`src/rtl/iq_pkg.sv`:
```
// ----------------------------------------------------------------------------
// iq_pkg
// Shared types and defaults for the instruction prefetch queue.
//   iq_entry_t            : one queued byte tagged with its fetch address
//   DATA_W_DEFAULT        : default byte width of queue entries and the IR
//   ADDR_W_DEFAULT        : default width of the fetch-address tag
//   RESET_OPCODE_DEFAULT  : IR contents after reset (NOP opcode)
// ----------------------------------------------------------------------------
package iq_pkg;

    localparam int DATA_W_DEFAULT = 8;
    localparam int ADDR_W_DEFAULT = 16;

    localparam logic [DATA_W_DEFAULT-1:0] RESET_OPCODE_DEFAULT = 8'hEA;

    typedef struct packed {
        logic [DATA_W_DEFAULT-1:0] data;
        logic [ADDR_W_DEFAULT-1:0] pc;
    } iq_entry_t;

endpackage

```
`src/rtl/instruction_queue_if.sv`:
```
// ----------------------------------------------------------------------------
// instruction_queue_if
// Groups the fetch-side and decoder-side signals of the instruction queue.
//   master : fetch unit / decoder side (drives requests, observes status)
//   slave  : the queue itself
// Fetch side  : fetch_valid, fetch_ready, data_in, fetch_pc
// Control     : flush
// Decoder side: ir_load, ir_out, ir_pc, ir_valid, opnd_pop, opnd_out,
//               opnd_valid, count
// ----------------------------------------------------------------------------
interface instruction_queue_if #(
    parameter int DATA_W = 8,
    parameter int ADDR_W = 16,
    parameter int DEPTH  = 4
);
    localparam int CNT_W = $clog2(DEPTH + 1);

    logic              fetch_valid;
    logic              fetch_ready;
    logic [DATA_W-1:0] data_in;
    logic [ADDR_W-1:0] fetch_pc;
    logic              flush;
    logic              ir_load;
    logic [DATA_W-1:0] ir_out;
    logic [ADDR_W-1:0] ir_pc;
    logic              ir_valid;
    logic              opnd_pop;
    logic [DATA_W-1:0] opnd_out;
    logic              opnd_valid;
    logic [CNT_W-1:0]  count;

    modport master (
        output fetch_valid, data_in, fetch_pc, flush, ir_load, opnd_pop,
        input  fetch_ready, ir_out, ir_pc, ir_valid, opnd_out, opnd_valid, count
    );

    modport slave (
        input  fetch_valid, data_in, fetch_pc, flush, ir_load, opnd_pop,
        output fetch_ready, ir_out, ir_pc, ir_valid, opnd_out, opnd_valid, count
    );

endinterface

```
`src/rtl/iq_ring.sv`:
```
// ----------------------------------------------------------------------------
// iq_ring
// Circular storage for the prefetch queue: storage array, read/write
// pointers and an explicit occupancy counter.
//   clk_i, rst_ni : clock, asynchronous active-low reset
//   push_i        : request to write wrData_i (ignored when full or flushing)
//   pop_i         : request to drop the head entry (ignored when empty or flushing)
//   flush_i       : discard everything (highest priority)
//   wrData_i      : {data, pc} to write
//   headData_o    : {data, pc} at the read pointer
//   full_o/empty_o: occupancy status from registered count
//   count_o       : occupancy 0..DEPTH
// ----------------------------------------------------------------------------
module iq_ring #(
    parameter int ENTRY_W = 24,
    parameter int DEPTH   = 4,
    localparam int PTR_W  = $clog2(DEPTH),
    localparam int CNT_W  = $clog2(DEPTH + 1)
) (
    input  logic               clk_i,
    input  logic               rst_ni,
    input  logic               push_i,
    input  logic               pop_i,
    input  logic               flush_i,
    input  logic [ENTRY_W-1:0] wrData_i,
    output logic [ENTRY_W-1:0] headData_o,
    output logic               full_o,
    output logic               empty_o,
    output logic [CNT_W-1:0]   count_o
);

    logic [ENTRY_W-1:0] mem_q [DEPTH];
    logic [PTR_W-1:0]   wrPtr_q, wrPtr_d;
    logic [PTR_W-1:0]   rdPtr_q, rdPtr_d;
    logic [CNT_W-1:0]   count_q, count_d;
    logic               doPush;
    logic               doPop;

    // Status comes only from the registered count, so a pop in the same
    // cycle never frees a slot for a push while full.
    assign full_o     = (count_q == CNT_W'(DEPTH));
    assign empty_o    = (count_q == '0);
    assign count_o    = count_q;
    assign headData_o = mem_q[rdPtr_q];

    assign doPush = push_i && !full_o && !flush_i;
    assign doPop  = pop_i && !empty_o && !flush_i;

    // Pointers wrap naturally because DEPTH is a power of two.
    always_comb begin
        wrPtr_d = wrPtr_q;
        rdPtr_d = rdPtr_q;
        count_d = count_q;
        if (flush_i) begin
            wrPtr_d = '0;
            rdPtr_d = '0;
            count_d = '0;
        end else begin
            if (doPush) begin
                wrPtr_d = wrPtr_q + PTR_W'(1);
            end
            if (doPop) begin
                rdPtr_d = rdPtr_q + PTR_W'(1);
            end
            count_d = count_q + CNT_W'(doPush) - CNT_W'(doPop);
        end
    end

    always_ff @(posedge clk_i or negedge rst_ni) begin
        if (!rst_ni) begin
            wrPtr_q <= '0;
            rdPtr_q <= '0;
            count_q <= '0;
        end else begin
            wrPtr_q <= wrPtr_d;
            rdPtr_q <= rdPtr_d;
            count_q <= count_d;
        end
    end

    // Storage is deliberately left out of reset; stale contents are never
    // visible because count gates every read.
    always_ff @(posedge clk_i) begin
        if (doPush) begin
            mem_q[wrPtr_q] <= wrData_i;
        end
    end

endmodule

```
`src/rtl/instruction_queue.sv`:
```
// ----------------------------------------------------------------------------
// instruction_queue
// Prefetch queue feeding a registered instruction register (IR) and an
// operand head port for the decoder.
//   fclk : clock (rising edge)
//   resb : asynchronous active-low reset
//   bus  : instruction_queue_if slave modport
//          fetch_valid/fetch_ready/data_in/fetch_pc : push side
//          flush                                    : discard queue, kill IR
//          ir_load -> ir_out/ir_pc/ir_valid          : opcode load into IR
//          opnd_pop -> opnd_out/opnd_valid           : operand consumption
//          count                                    : occupancy
// ----------------------------------------------------------------------------
module instruction_queue
    import iq_pkg::*;
#(
    parameter int DATA_W = DATA_W_DEFAULT,
    parameter int ADDR_W = ADDR_W_DEFAULT,
    parameter int DEPTH  = 4,
    parameter logic [DATA_W-1:0] RESET_OPCODE = DATA_W'(RESET_OPCODE_DEFAULT)
) (
    input  logic                fclk,
    input  logic                resb,
    instruction_queue_if.slave  bus
);

    localparam int ENTRY_W = DATA_W + ADDR_W;

    logic [ENTRY_W-1:0] headData;
    logic [DATA_W-1:0]  headByte;
    logic [ADDR_W-1:0]  headPc;
    logic               ringFull;
    logic               ringEmpty;
    logic               popReq;

    logic [DATA_W-1:0]  irOut_q, irOut_d;
    logic [ADDR_W-1:0]  irPc_q, irPc_d;
    logic               irValid_q, irValid_d;

    // Either decoder request consumes exactly one entry; the ring ignores it
    // when empty or when a flush is in progress.
    assign popReq = bus.ir_load || bus.opnd_pop;

    iq_ring #(
        .ENTRY_W (ENTRY_W),
        .DEPTH   (DEPTH)
    ) u_ring (
        .clk_i      (fclk),
        .rst_ni     (resb),
        .push_i     (bus.fetch_valid),
        .pop_i      (popReq),
        .flush_i    (bus.flush),
        .wrData_i   ({bus.data_in, bus.fetch_pc}),
        .headData_o (headData),
        .full_o     (ringFull),
        .empty_o    (ringEmpty),
        .count_o    (bus.count)
    );

    assign headByte = headData[ENTRY_W-1:ADDR_W];
    assign headPc   = headData[ADDR_W-1:0];

    assign bus.fetch_ready = !ringFull;
    assign bus.opnd_valid  = !ringEmpty;
    assign bus.opnd_out    = headByte;
    assign bus.ir_out      = irOut_q;
    assign bus.ir_pc       = irPc_q;
    assign bus.ir_valid    = irValid_q;

    // IR next state: flush only kills validity, an ir_load on an empty queue
    // produces a bubble that keeps the old opcode but marks it dead.
    always_comb begin
        irOut_d   = irOut_q;
        irPc_d    = irPc_q;
        irValid_d = irValid_q;
        if (bus.flush) begin
            irValid_d = 1'b0;
        end else if (bus.ir_load) begin
            if (!ringEmpty) begin
                irOut_d   = headByte;
                irPc_d    = headPc;
                irValid_d = 1'b1;
            end else begin
                irValid_d = 1'b0;
            end
        end
    end

    always_ff @(posedge fclk or negedge resb) begin
        if (!resb) begin
            irOut_q   <= RESET_OPCODE;
            irPc_q    <= '0;
            irValid_q <= 1'b0;
        end else begin
            irOut_q   <= irOut_d;
            irPc_q    <= irPc_d;
            irValid_q <= irValid_d;
        end
    end

endmodule
```
`src/flat_wrapper.sv`:
```
// flat-port wrapper written by rule: the top's interface ports become plain ports
module instruction_queue_flat import iq_pkg::*;
#(
    parameter int DATA_W = DATA_W_DEFAULT,
    parameter int ADDR_W = ADDR_W_DEFAULT,
    parameter int DEPTH  = 4,
    parameter logic [DATA_W-1:0] RESET_OPCODE = DATA_W'(RESET_OPCODE_DEFAULT)
)
  (fclk, resb, bus_fetch_valid, bus_data_in, bus_fetch_pc, bus_flush, bus_ir_load, bus_opnd_pop, bus_fetch_ready, bus_ir_out, bus_ir_pc, bus_ir_valid, bus_opnd_out, bus_opnd_valid, bus_count);
  instruction_queue_if #(.DATA_W(DATA_W), .ADDR_W(ADDR_W), .DEPTH(DEPTH)) bus_i ();
  input  logic fclk;
  input  logic resb;
  input wire logic [$bits(bus_i.fetch_valid)-1:0] bus_fetch_valid;
  input wire logic [$bits(bus_i.data_in)-1:0] bus_data_in;
  input wire logic [$bits(bus_i.fetch_pc)-1:0] bus_fetch_pc;
  input wire logic [$bits(bus_i.flush)-1:0] bus_flush;
  input wire logic [$bits(bus_i.ir_load)-1:0] bus_ir_load;
  input wire logic [$bits(bus_i.opnd_pop)-1:0] bus_opnd_pop;
  output wire logic [$bits(bus_i.fetch_ready)-1:0] bus_fetch_ready;
  output wire logic [$bits(bus_i.ir_out)-1:0] bus_ir_out;
  output wire logic [$bits(bus_i.ir_pc)-1:0] bus_ir_pc;
  output wire logic [$bits(bus_i.ir_valid)-1:0] bus_ir_valid;
  output wire logic [$bits(bus_i.opnd_out)-1:0] bus_opnd_out;
  output wire logic [$bits(bus_i.opnd_valid)-1:0] bus_opnd_valid;
  output wire logic [$bits(bus_i.count)-1:0] bus_count;
  assign bus_i.fetch_valid = bus_fetch_valid;
  assign bus_i.data_in = bus_data_in;
  assign bus_i.fetch_pc = bus_fetch_pc;
  assign bus_i.flush = bus_flush;
  assign bus_i.ir_load = bus_ir_load;
  assign bus_i.opnd_pop = bus_opnd_pop;
  assign bus_fetch_ready = bus_i.fetch_ready;
  assign bus_ir_out = bus_i.ir_out;
  assign bus_ir_pc = bus_i.ir_pc;
  assign bus_ir_valid = bus_i.ir_valid;
  assign bus_opnd_out = bus_i.opnd_out;
  assign bus_opnd_valid = bus_i.opnd_valid;
  assign bus_count = bus_i.count;
  instruction_queue #(.DATA_W(DATA_W), .ADDR_W(ADDR_W), .DEPTH(DEPTH), .RESET_OPCODE(RESET_OPCODE)) u_core (.fclk(fclk), .resb(resb), .bus(bus_i));
endmodule
```
`config.mk`:
```
export PLATFORM = asap7
export DESIGN_NAME = instruction_queue_flat
export DESIGN_NICKNAME = d
export VERILOG_FILES = /design/src/rtl/iq_pkg.sv /design/src/rtl/instruction_queue_if.sv /design/src/rtl/iq_ring.sv /design/src/rtl/instruction_queue.sv /design/src/flat_wrapper.sv
export SDC_FILE = /design/constraint.sdc
export NUM_CORES = 1
export LEC_CHECK = 0
export ABC_AREA = 1
export ABC_CLOCK_PERIOD_IN_PS = 440
export BUFFER_PORTS_ARGS = -buffer_cell BUFx2_ASAP7_75t_R
export CORE_ASPECT_RATIO = 0.6
export CORE_MARGIN = 1.5
export CORE_UTILIZATION = 55
export CORNER = BC
export CTS_BUF_LIST = BUFx8_ASAP7_75t_R
export DETAILED_ROUTE_END_ITERATION = 7
export PLACE_DENSITY = 0.77
export SLEW_MARGIN = 10
export SYNTH_ARGS = -nofsm -noshare
export SYNTH_HDL_FRONTEND = slang
export SYNTH_SLANG_ARGS = --single-unit
```
`constraint.sdc`:
```
# times in ps, capacitances in fF
create_clock -name fclk -period 440 [get_ports fclk]
set_input_delay 44 -clock fclk [delete_from_list [all_inputs] [get_ports fclk]]
set_output_delay 44 -clock fclk [all_outputs]
set_load 1 [all_outputs]
```
==> results of run 1 <==
-- layout make-up --
type,instances,area share [%]
timing repair buffer,70,5.44
clock inverter,13,1.13
multi-input combinational,387,39.2
inverter,99,4.69
clock buffer,19,3.52
tap,70,2.16
tie,32,1.48
sequential,128,42.4
-- flip-flops by register name, summed over array words and instances (netlist names) --
register	flops
u_core.u_ring.mem_q	96
u_core.bus.ir_pc	16
u_core.bus.ir_out	8
u_core.u_ring.count_o	3
u_core.u_ring.rdPtr_q	2
u_core.u_ring.wrPtr_q	2
u_core.bus.ir_valid	1
-- logic make-up after synthesis --
logic type      after synthesis
compound gates              235
simple gates                150
buf+inv                     147
flops                       128
xor+xnor                      1
fa+ha+maj                     1
other cells                   1
-- metrics by stage --
step / hold slack, ps / area, um2
after floorplan: 18.2 / 87.7
after global placement: 37.9 / 90.2
after detailed placement: 38.2 / 90.2
after CTS: 11.3 / 94.6
after global routing: 10.6 / 94.6
final: 12.1 / 94.6
-- critical path, cell delays in order, from the launching register on --
cell                     delay, ps
DFFASRHQNx1_ASAP7_75t_R         45
INVx2_ASAP7_75t_R               82
NOR2x1_ASAP7_75t_R              26
OAI22x1_ASAP7_75t_R             17
INVx1_ASAP7_75t_R               10
BUFx2_ASAP7_75t_R               15
-- layout by cell type, fill, tap and decap left out --
master,count
AND2x2_ASAP7_75t_R,4
AO21x1_ASAP7_75t_R,150
AO21x2_ASAP7_75t_R,14
AOI211x1_ASAP7_75t_R,1
AOI21x1_ASAP7_75t_R,1
BUFx2_ASAP7_75t_R,67
BUFx3_ASAP7_75t_R,3
BUFx8_ASAP7_75t_R,19
DFFASRHQNx1_ASAP7_75t_R,32
DFFHQNx1_ASAP7_75t_R,96
FAx1_ASAP7_75t_R,1
INVx1_ASAP7_75t_R,95
INVx2_ASAP7_75t_R,3
INVx3_ASAP7_75t_R,8
INVx4_ASAP7_75t_R,3
INVx5_ASAP7_75t_R,2
INVx6_ASAP7_75t_R,1
NAND2x1_ASAP7_75t_R,45
NAND2x2_ASAP7_75t_R,1
NAND3x1_ASAP7_75t_R,4
NAND3x2_ASAP7_75t_R,3
NOR2x1_ASAP7_75t_R,90
NOR2x2_ASAP7_75t_R,1
OA21x2_ASAP7_75t_R,42
OAI21x1_ASAP7_75t_R,19
OAI22x1_ASAP7_75t_R,8
OR2x2_ASAP7_75t_R,1
OR3x1_ASAP7_75t_R,1
TIEHIx1_ASAP7_75t_R,32
XOR2x2_ASAP7_75t_R,1
-- path summary, 6_finish.rpt --
path | from | end
worst max-delay path | u_core.u_ring.rdPtr_q[0] | bus_opnd_out[6]
worst min-delay path | bus_data_in[2] | u_core.u_ring.mem_q[0][18]
max in group asynchronous | resb | u_core.bus.ir_out[7]
worst min register to register | u_core.bus.ir_pc[2] | u_core.bus.ir_pc[2]
worst max register to register | u_core.u_ring.count_o[1] | u_core.u_ring.mem_q[3][14]
min in group asynchronous | resb | u_core.bus.ir_out[2]
-- power by group through the flow --
stage          registers [mW]  clock network [mW]  logic [mW]
2_1_floorplan           0.913                   0       0.699
3_3_place_gp            0.923                   0       0.794
3_5_place_dp            0.926                   0       0.804
4_1_cts                 0.913               0.401       0.808
5_1_grt                 0.924               0.416       0.846
6_report                0.912               0.398       0.803
-- layer usage --
| metal | track usage, % | vias up | part of all wire (%) |
|---|---|---|---|
| M5 | 2.21 | 0 | 3.2 |
| M2 | 18.6 | 2990 | 41 |
| M7 | 0 | - | 0 |
| M4 | 2.65 | 65 | 8.7 |
| M3 | 15.5 | 335 | 47 |
| M6 | 0 | 0 | 0 |
| M1 | - | 2211 | - |
==> impl_results.md, run 1 <==
- TritonRoute pass-1 iters: 4
- Final setup skew: between 4 and 5 ps
- Number of unique standard cell types used by synthesis: 30
- Number of warnings reported in the yosys synthesis log: 1
- Transition time at the pin with the least slew margin: approximately 240 ps
- CTS tree: done
- Clock Tree Buf Depth: 2
- Floorplan die width: between 15 and 20 um
- End-of-flow core utilization: 62.0%
- GPL Wtd Cong: approximately 0.52
- Number of max-cap violations: 0
- Main combinational cell family by area after synthesis: compound AO/OA/AOI/OAI gates
- Worst endpoint required time: 396 ps
- Height of the die: roughly 13 um
- Inserted Clock Buffers: 17
- Cells on Worst Hold Path: 2
- Iteration-0 DRC Markers: between 90 and 100
- Number of fill cells in the layout: a little over 800
- Number of remaining DRC errors: 0
- Proportion of register bits with asynchronous set or reset after synthesis: 25.0%
- Cell with the most instances after synthesis: AO21x1_ASAP7_75t_R
- Total placed cells including tap cells: between 700 and 800
- Detailed placement HPWL: 1.00 mm
- Synth top cells by count: AO21x1_ASAP7_75t_R (150), DFFHQNx1_ASAP7_75t_R (96), INVx1_ASAP7_75t_R (96)
- Sum of M3 wire segment lengths after detailed routing: 731 um
- Pin count of the biggest net entering global routing: 67
- Endpoint kind of the worst setup timing path: output port
- # resized after CTS: 0
- Setup TNS Final: 0 ps
- Total number of vias: between 5000 and 6000
- Final period util: between 60 and 70%
- Adder and majority cell fraction of the synthesized area: less than 1%
- M4 routed WL: roughly 140 um
- Final setup vio count: 0
- Proportion of total power due to net switching: approximately a third
- Area taken by multi-input logic gates: between 30 and 40 um2
- Cell type contributing the most total cell area after synthesis: DFFHQNx1_ASAP7_75t_R
- Starting utilization of the core area: between 50 and 60%
- Static Leak: 51.0 nW
- Total gr overflow: 0
- Simple-gate share of the synthesized area: 16.4%
- Cells taking the most area after synthesis: DFFHQNx1_ASAP7_75t_R (32%), AO21x1_ASAP7_75t_R (15%), DFFASRHQNx1_ASAP7_75t_R (14%)
- Area of the mapped netlist: ~86 um2
- Worst vdd ir: around 0.0073 V
- Portion of the post-synthesis area used by sequential elements: about 46%
- Diode insertion count for antenna repair: 0
- Syn_area_per_cell: between 0.1 and 0.15 um2
- Total routing resource utilization after global routing: between 7 and 8%
- Final Max Tran Viols: 0
- Power share of the combinational group: 38.0%
- Clock period minus worst slack: ~300 ps
- Sequential cell area: roughly 40 um2
- Endpoints failing hold: 0
- Area delta synth->final: 9.51%
- Worst hold path type: in -> reg
- Internal power: approximately 1.4 mW
- WL final: roughly 1.6 mm
- Worst setup slack before clock tree synthesis: roughly 160 ps
- Routed wirelength normalized by instance count: 1.90 um
- Fraction of power consumed by sequential logic: between 40% and 50%
- Area of the core: between 150 and 200 um2
- Fmax: 3.31 GHz
- Share of total power in the clock network: approximately a fifth
- Status: finished, final reports clean
- Boundary pin count: 68
- Hold-fix buffers at CTS: 0
- Endpoint arrival time on the critical path: approximately 260 ps
- Std-Cell Rows: 35
- Full die area: ~240 um2
- IO Port Bufs: 67
- Cell area power density: 22300 nW/um2
- Ys flop type: DFFHQNx1_ASAP7_75t_R
- Number of storage elements in the synthesis netlist: around 130
- Register-to-Register Setup Slack: 151 ps
- Number of sinks on the clock net: 128
- Clk Latency, worst-skew pair: about 48 ps
- Synthesized-area fraction occupied by ao, oa, aoi and oai cells: a little over a quarter
- Final Worst Setup Slack: 138 ps
- Net switching power: just over 0.7 mW
- Category of the critical setup timing path: reg -> out
- Post-synthesis cell count: 663
- Per-cell via count in the routed design: ~7
- Slew headroom: between 20% and 30%
- Library cell used as clock root buffer: BUFx8_ASAP7_75t_R
- Via count of the first global-routing pass: between 5000 and 6000
- Worst setup SP type: flop
- Final antenna-violating net count: 0
- Routed length on M2: about 640 um
- Fraction of final layout cells sized beyond drive strength 1: a little under a quarter
- Critical path fanouts, max: 66
- Power Total: 2.11 mW
- RSZ-0062 raised after global routing: no
- Clock transition at the registers of the reported paths: around 13 ps
- H-tree levels: 4
- Final cell count without fillers: about 820
- Worst Reg-to-Reg Cells: 5
- Post-CTS setup buffer count: 0
- Area share of the leading cell type in the synthesized netlist: around a third
- XOR/XNOR share of the synthesized area: 0.186%
- Number of nets in the finished design: between 700 and 800
- Global-route wire length before repair: between 2 and 3 mm
(Power assumes the default switching activity.)
==> run 2, diff against run 1 <==
Settings changed: ABC_CLOCK_PERIOD_IN_PS 440 to 280.
Clock period 440 ps to 280 ps, I/O delays scaled along.
==> impl_results.md, run 2 (same netlist as run 1, synthesis figures left out) <==
- Status: complete, but fails checks (was finished, final reports clean)
- Violations in the final reports: hold timing
- Std-Cell Rows: 35 (unchanged)
- Total gr overflow: 0 (unchanged)
- Fraction of final layout cells sized beyond drive strength 1: 25.6% (was 23.1%)
- Floorplan die width: 19.2 um (unchanged)
- Worst Reg-to-Reg Cells: 7 (was 5)
- Largest reg by FF count: u_core.u_ring.mem_q (unchanged)
- End-of-flow core utilization: 63.7% (was 62.0%)
- Area of the core: 153 um2 (unchanged)
- Inserted Clock Buffers: 17 (unchanged)
- Library cell used as clock root buffer: BUFx8_ASAP7_75t_R (unchanged)
- Final setup vio count: 0 (unchanged)
- Total routing resource utilization after global routing: 8.07% (was 7.97%)
- Cell area power density: 33900 nW/um2 (was 22300 nW/um2)
- Endpoint kind of the worst setup timing path: output port (unchanged)
- Source of the worst register-to-register timing path: u_core.u_ring.count_o[1] (unchanged)
- Clock period minus worst slack: 248 ps
- Number of nets in the finished design: 800 (was 766)
- Worst setup path end: bus_opnd_out[7] (was bus_opnd_out[6])
- Clk Latency, worst-skew pair: 47 ps (was 48 ps)
- Endpoint arrival time on the critical path: 220 ps (was 258 ps)
- Height of the die: 12.7 um (unchanged)
- Diode insertion count for antenna repair: 0 (unchanged)
- Worst endpoint required time: 252 ps (was 396 ps)
- Final Max Tran Viols: 0 (unchanged)
- Slew headroom: 54.1% (was 25.8%)
- Sequential cell area: 40.1 um2 (unchanged)
- Area delta synth->final: 12.6% (was 9.51%)
- Worst setup SP type: flop (unchanged)
- Number of max-cap violations: 0 (unchanged)
- IO Port Bufs: 67 (unchanged)
- Via count of the first global-routing pass: 5411 (was 5313)
- Starting utilization of the core area: 56.6% (unchanged)
- Commonest non-fill, non-tap cell in the layout: AO21x1_ASAP7_75t_R (unchanged)
- Total number of vias: 5706 (was 5601)
- Routed wirelength normalized by instance count: 1.83 um (was 1.90 um)
- GPL Wtd Cong: 0.519 (was 0.521)
- Fmax: 4.03 GHz
- Total placed cells including tap cells: 796 (was 786)
- Register-to-Register Setup Slack: 42 ps (was 151 ps)
- Clock transition at the registers of the reported paths: 14 ps (was 13 ps)
- Final setup skew: 4.40 ps (was 4.44 ps)
- RSZ-0062 raised after global routing: no (unchanged)
- Standard cell area after detailed placement: 91.4 um2 (was 90.2 um2)
- TritonRoute pass-1 iters: 4 (unchanged)
- Endpoints failing hold: 2 (was 0)
- Critical Path Start: u_core.u_ring.rdPtr_q[1] (was u_core.u_ring.rdPtr_q[0])
- Global-route wire length before repair: 2.59 mm (was 2.55 mm)
- Category of the critical setup timing path: reg -> out (unchanged)
- Detailed placement HPWL: 1.07 mm (was 1.00 mm)
- Boundary pin count: 68 (unchanged)
- Number of fill cells in the layout: 778 (was 816)
- Clock Tree Buf Depth: 2 (unchanged)
- CTS tree: done (unchanged)
- Number of flip-flops in the largest register: 96 (unchanged)
- Number of sinks on the clock net: 128 (unchanged)
- Final cell count without fillers: 851 (was 818)
- Iteration-0 DRC Markers: 151 (was 95)
- Commonest cells after routing, fill and taps aside: AO21x1_ASAP7_75t_R (150), INVx1_ASAP7_75t_R (101), DFFHQNx1_ASAP7_75t_R (96) (was AO21x1_ASAP7_75t_R (150), DFFHQNx1_ASAP7_75t_R (96), INVx1_ASAP7_75t_R (95))
- Cell area after layout: 97.2 um2 (was 94.6 um2)
- Full die area: 244 um2 (unchanged)
- WHS: -3.09 ps (was 12.1 ps)
- Final period util: between 80 and 90%
- Static Leak: 53.6 nW (was 51.0 nW)
- Per-cell via count in the routed design: 6.71 (was 6.85)
- R2R Path End: u_core.u_ring.mem_q[1][5] (was u_core.u_ring.mem_q[3][14])
- Pin count of the biggest net entering global routing: 33 (was 67)
- # resized after CTS: 0 (unchanged)
- Critical path fanouts, max: 24 (was 66)
- Transition time at the pin with the least slew margin: 147 ps (was 238 ps)
- Setup TNS Final: 0 ps (unchanged)
- Area taken by multi-input logic gates: 37.0 um2 (unchanged)
- WL final: 1.56 mm (was 1.55 mm)
- Worst hold path type: in -> async (was in -> reg)
- Worst vdd ir: 0.0107 V (was 0.00734 V)
- Final antenna-violating net count: 0 (unchanged)
- H-tree levels: 4 (unchanged)
- Number of remaining DRC errors: 0 (unchanged)
## run 2: cell types whose count changed in the layout (fill, tap and decap cells not counted), sizes merged
cell | previous run | this run
BUF | 89 | 123
INV | 112 | 111
## run 2: layer usage
layer,vias up,global-route usage [%],wire length [um]
M3,342,15.8,745
M1,2278,-,-
M4,66,2.47,155
M2,3020,19.2,617
M6,0,0,0
M5,0,2.04,43
M7,-,0,0
## run 2: repair_timing
item	CTS	global route
hold buffers	23	1
endpoints found under the hold margin	39	1
setup buffers	0	0
## run 2: report_power, final
group          total, mW  internal (mW)  switching [mW]
Clock              0.580          0.318           0.262
Combinational       1.28          0.668           0.608
Sequential          1.44           1.22           0.218
Total               3.29           2.20            1.09
## run 2: critical path, cell delays in order, from the launching register on
cell                     delay, ps
DFFASRHQNx1_ASAP7_75t_R         43
INVx1_ASAP7_75t_R               63
AO21x1_ASAP7_75t_R              26
OAI22x1_ASAP7_75t_R             10
INVx1_ASAP7_75t_R               10
BUFx2_ASAP7_75t_R               14
## run 2: per-stage QoR
step / total power [mW] / worst slack, ps
after floorplan: 2.53 / 54.0
after global placement: 2.71 / 48.4
after detailed placement: 2.73 / 42.6
after CTS: 3.31 / 34.2
after global routing: 3.41 / 24.8
final: 3.29 / 31.8
## run 2: final cells by class
| class | count | share of cell area (%) |
|---|---|---|
| Tie cell | 32 | 1.44 |
| Clock inverter | 12 | 0.705 |
| Sequential cell | 128 | 41.3 |
| Timing Repair Buffer | 104 | 8.41 |
| Multi-Input combinational cell | 387 | 38.1 |
| Tap cell | 70 | 2.10 |
| Clock buffer | 19 | 3.42 |
| Inverter | 99 | 4.56 |
## run 2: worst min path at each step
stage	startpoint	to	slack, ps
finish	resb	u_core.bus.ir_out[2]	-3
global route	resb	u_core.bus.ir_out[2]	0.1
CTS	resb	u_core.bus.ir_out[2]	0.2
detailed placement	u_core.bus.ir_pc[2]	u_core.bus.ir_pc[2]	38
global placement	u_core.bus.ir_pc[8]	u_core.bus.ir_pc[8]	38
floorplan	resb	u_core.bus.ir_out[1]	2
==> run 3, diff against run 2 <==
--- a/config.mk
+++ b/config.mk
@@ -7,5 +7,4 @@
 export LEC_CHECK = 0
 export ABC_AREA = 1
-export ABC_CLOCK_PERIOD_IN_PS = 280
 export BUFFER_PORTS_ARGS = -buffer_cell BUFx2_ASAP7_75t_R
 export CORE_ASPECT_RATIO = 0.6
==> constraint.sdc (replaced) <==
# times in ps, capacitances in fF
create_clock -name fclk -period 280 [get_ports fclk]
set_input_delay 42 -clock fclk [delete_from_list [all_inputs] [get_ports fclk]]
set_output_delay 42 -clock fclk [all_outputs]
set_load 1 [all_outputs]
==> impl_results.md, run 3 (same netlist as run 1, synthesis figures left out) <==
- Status: finished, final reports clean (was complete, but fails checks)
- Transition time at the pin with the least slew margin: 141 ps (was 147 ps)
- Endpoint kind of the worst setup timing path: output port (unchanged)
- Commonest non-fill, non-tap cell in the layout: AO21x1_ASAP7_75t_R (unchanged)
- CTS tree: done (unchanged)
- Commonest cells after routing, fill and taps aside: AO21x1_ASAP7_75t_R (150), INVx1_ASAP7_75t_R (98), DFFHQNx1_ASAP7_75t_R (96) (was AO21x1_ASAP7_75t_R (150), INVx1_ASAP7_75t_R (101), DFFHQNx1_ASAP7_75t_R (96))
- Std-Cell Rows: 35 (unchanged)
- Final antenna-violating net count: 0 (unchanged)
- Detailed placement HPWL: 1.04 mm (was 1.07 mm)
- Iteration-0 DRC Markers: 92 (was 151)
- Area taken by multi-input logic gates: 37.0 um2 (unchanged)
- Worst setup slack before clock tree synthesis: 40.3 ps (was 42.6 ps)
- Number of flip-flops in the largest register: 96 (unchanged)
- Inserted Clock Buffers: 17 (unchanged)
- Library cell used as clock root buffer: BUFx8_ASAP7_75t_R (unchanged)
- Per-cell via count in the routed design: 6.79 (was 6.71)
- Cell Chain, Critical Path: INVx2, BUFx6f, AO21x1, OAI22x1, INVx1, BUFx2 (was INVx1, AO21x1, OAI22x1, INVx1, BUFx2)
- Biggest cell delay along the critical path: 45 ps (was 63 ps)
- Final setup skew: 3.62 ps (was 4.40 ps)
- WL final: 1.54 mm (was 1.56 mm)
- Static Leak: 52.5 nW (was 53.6 nW)
- Category of the critical setup timing path: reg -> out (unchanged)
- Number of sinks on the clock net: 128 (unchanged)
- Hold-fix buffers at CTS: 0 (was 23)
- Largest reg by FF count: u_core.u_ring.mem_q (unchanged)
- Sequential cell area: 40.1 um2 (unchanged)
- Total routing resource utilization after global routing: 7.79% (was 8.07%)
- Total gr overflow: 0 (unchanged)
- Worst setup SP type: flop (unchanged)
- Worst hold path type: in -> reg (was in -> async)
- Post-CTS setup buffer count: 0 (unchanged)
- Height of the die: 12.7 um (unchanged)
- Worst vdd ir: 0.0122 V (was 0.0107 V)
- RSZ-0062 raised after global routing: no (unchanged)
- Pin count of the biggest net entering global routing: 33 (unchanged)
- IO Port Bufs: 67 (unchanged)
- Starting utilization of the core area: 56.6% (unchanged)
- Floorplan die width: 19.2 um (unchanged)
- Routed wirelength normalized by instance count: 1.86 um (was 1.83 um)
- Worst endpoint required time: 238 ps (was 252 ps)
- GPL Wtd Cong: 0.536 (was 0.519)
- Clock Tree Buf Depth: 2 (unchanged)
- Area of the core: 153 um2 (unchanged)
- Critical path fanouts, max: 22 (was 24)
- Final setup vio count: 0 (unchanged)
- Routed length on M2: 622 um (was 617 um)
- Number of remaining DRC errors: 0 (unchanged)
- Fraction of final layout cells sized beyond drive strength 1: 23.7% (was 25.6%)
- Fmax: 3.84 GHz (was 4.03 GHz)
- M4 routed WL: 146 um (was 155 um)
- Final period util: 93.0% (was 88.6%)
- Clock transition at the registers of the reported paths: 13 ps (was 14 ps)
- Global-route wire length before repair: 2.49 mm (was 2.59 mm)
- Endpoint arrival time on the critical path: 218 ps (was 220 ps)
- TritonRoute pass-1 iters: 4 (unchanged)
- Number of max-cap violations: 0 (unchanged)
- Boundary pin count: 68 (unchanged)
- Final Max Tran Viols: 0 (unchanged)
- Sum of M3 wire segment lengths after detailed routing: 721 um (was 745 um)
- Clock period minus worst slack: 260 ps (was 248 ps)
- H-tree levels: 4 (unchanged)
- Number of fill cells in the layout: 810 (was 778)
- Full die area: 244 um2 (unchanged)
- Diode insertion count for antenna repair: 0 (unchanged)
- Cell area power density: 34400 nW/um2 (was 33900 nW/um2)
- Setup TNS Final: 0 ps (unchanged)
- Slew headroom: 56.0% (was 54.1%)
- Number of nets in the finished design: 776 (was 800)
- Via count of the first global-routing pass: 5210 (was 5411)
- # resized after CTS: 0 (unchanged)
- Area delta synth->final: 10.5% (was 12.6%)
- Endpoints failing hold: 0 (was 2)
- Max stage delay cell, worst path: DFFASRHQNx1_ASAP7_75t_R (was INVx1_ASAP7_75t_R)
- Final Worst Setup Slack: 19.6 ps (was 31.8 ps)
- Clk Latency, worst-skew pair: 47 ps (about the same)
- Total number of vias: 5623 (was 5706)
## run 3: cell count changes in the layout (fill, tap and decap cells not counted), sizes merged
cell	delta
BUF	-25
INV	+2
## run 3: routing by layer
layer | global-route usage (%) | share of wire, % | up-vias
M7 | 0 | 0 | -
M6 | 0 | 0 | 0
M5 | 2.09 | 3.0 | 0
M4 | 2.74 | 9.5 | 71
M3 | 15.0 | 47 | 312
M2 | 18.3 | 40 | 3009
M1 | - | - | 2231
## run 3: layout make-up
class,count,share of cell area [%]
Sequential cell,128,42.1
Clock buffer,18,3.30
Timing Repair Buffer,80,6.62
Clock inverter,14,0.963
Tie cell,32,1.47
Inverter,99,4.65
Multi-Input combinational cell,387,38.8
Tap cell,70,2.14
## run 3: path summary, 6_finish.rpt
| kind | from | to | slack [ps] | cells after the start |
|---|---|---|---|---|
| setup / recovery | u_core.u_ring.rdPtr_q[0] | bus_opnd_out[0] | 20 | 6 |
| hold / removal | bus_data_in[3] | u_core.u_ring.mem_q[0][19] | 9 | 2 |
| setup reg to reg | u_core.u_ring.count_o[1] | u_core.u_ring.mem_q[1][11] | 41 | 7 |
| hold reg to reg | u_core.bus.ir_pc[6] | u_core.bus.ir_pc[6] | 38 | 1 |
| max in group asynchronous | resb | u_core.bus.ir_out[7] | 212 | 1 |
| min in group asynchronous | resb | u_core.bus.ir_out[2] | 15 | 1 |
## run 3: critical path: cells and delay by family, from the launching register on
| family | cells | cell delay, ps |
|---|---|---|
| AO/OA/AOI/OAI | 2 | 34 |
| buffers and inverters | 4 | 84 |
| flip-flops | 1 | 45 |
## run 3: power by group
part	switching (mW)	internal, mW	leakage (nW)
Clock	0.277	0.308	3.31
Sequential	0.216	1.22	17.8
Combinational	0.603	0.660	31.4
Total	1.10	2.19	52.5
## run 3: through the flow
step | power, mW | hold slack (ps) | utilization, % | cells | instance area [um2]
after floorplan | 2.53 | 16.2 | - | 694 | 87.7
after global placement | 2.70 | 37.9 | 59.9 | 796 | 91.3
after detailed placement | 2.72 | 38.0 | 59.9 | 796 | 91.3
after CTS | 3.30 | 8.70 | 62.5 | 828 | 95.4
after global routing | 3.39 | 8.23 | 62.5 | 828 | 95.4
final | 3.28 | 8.81 | 62.5 | 828 | 95.4
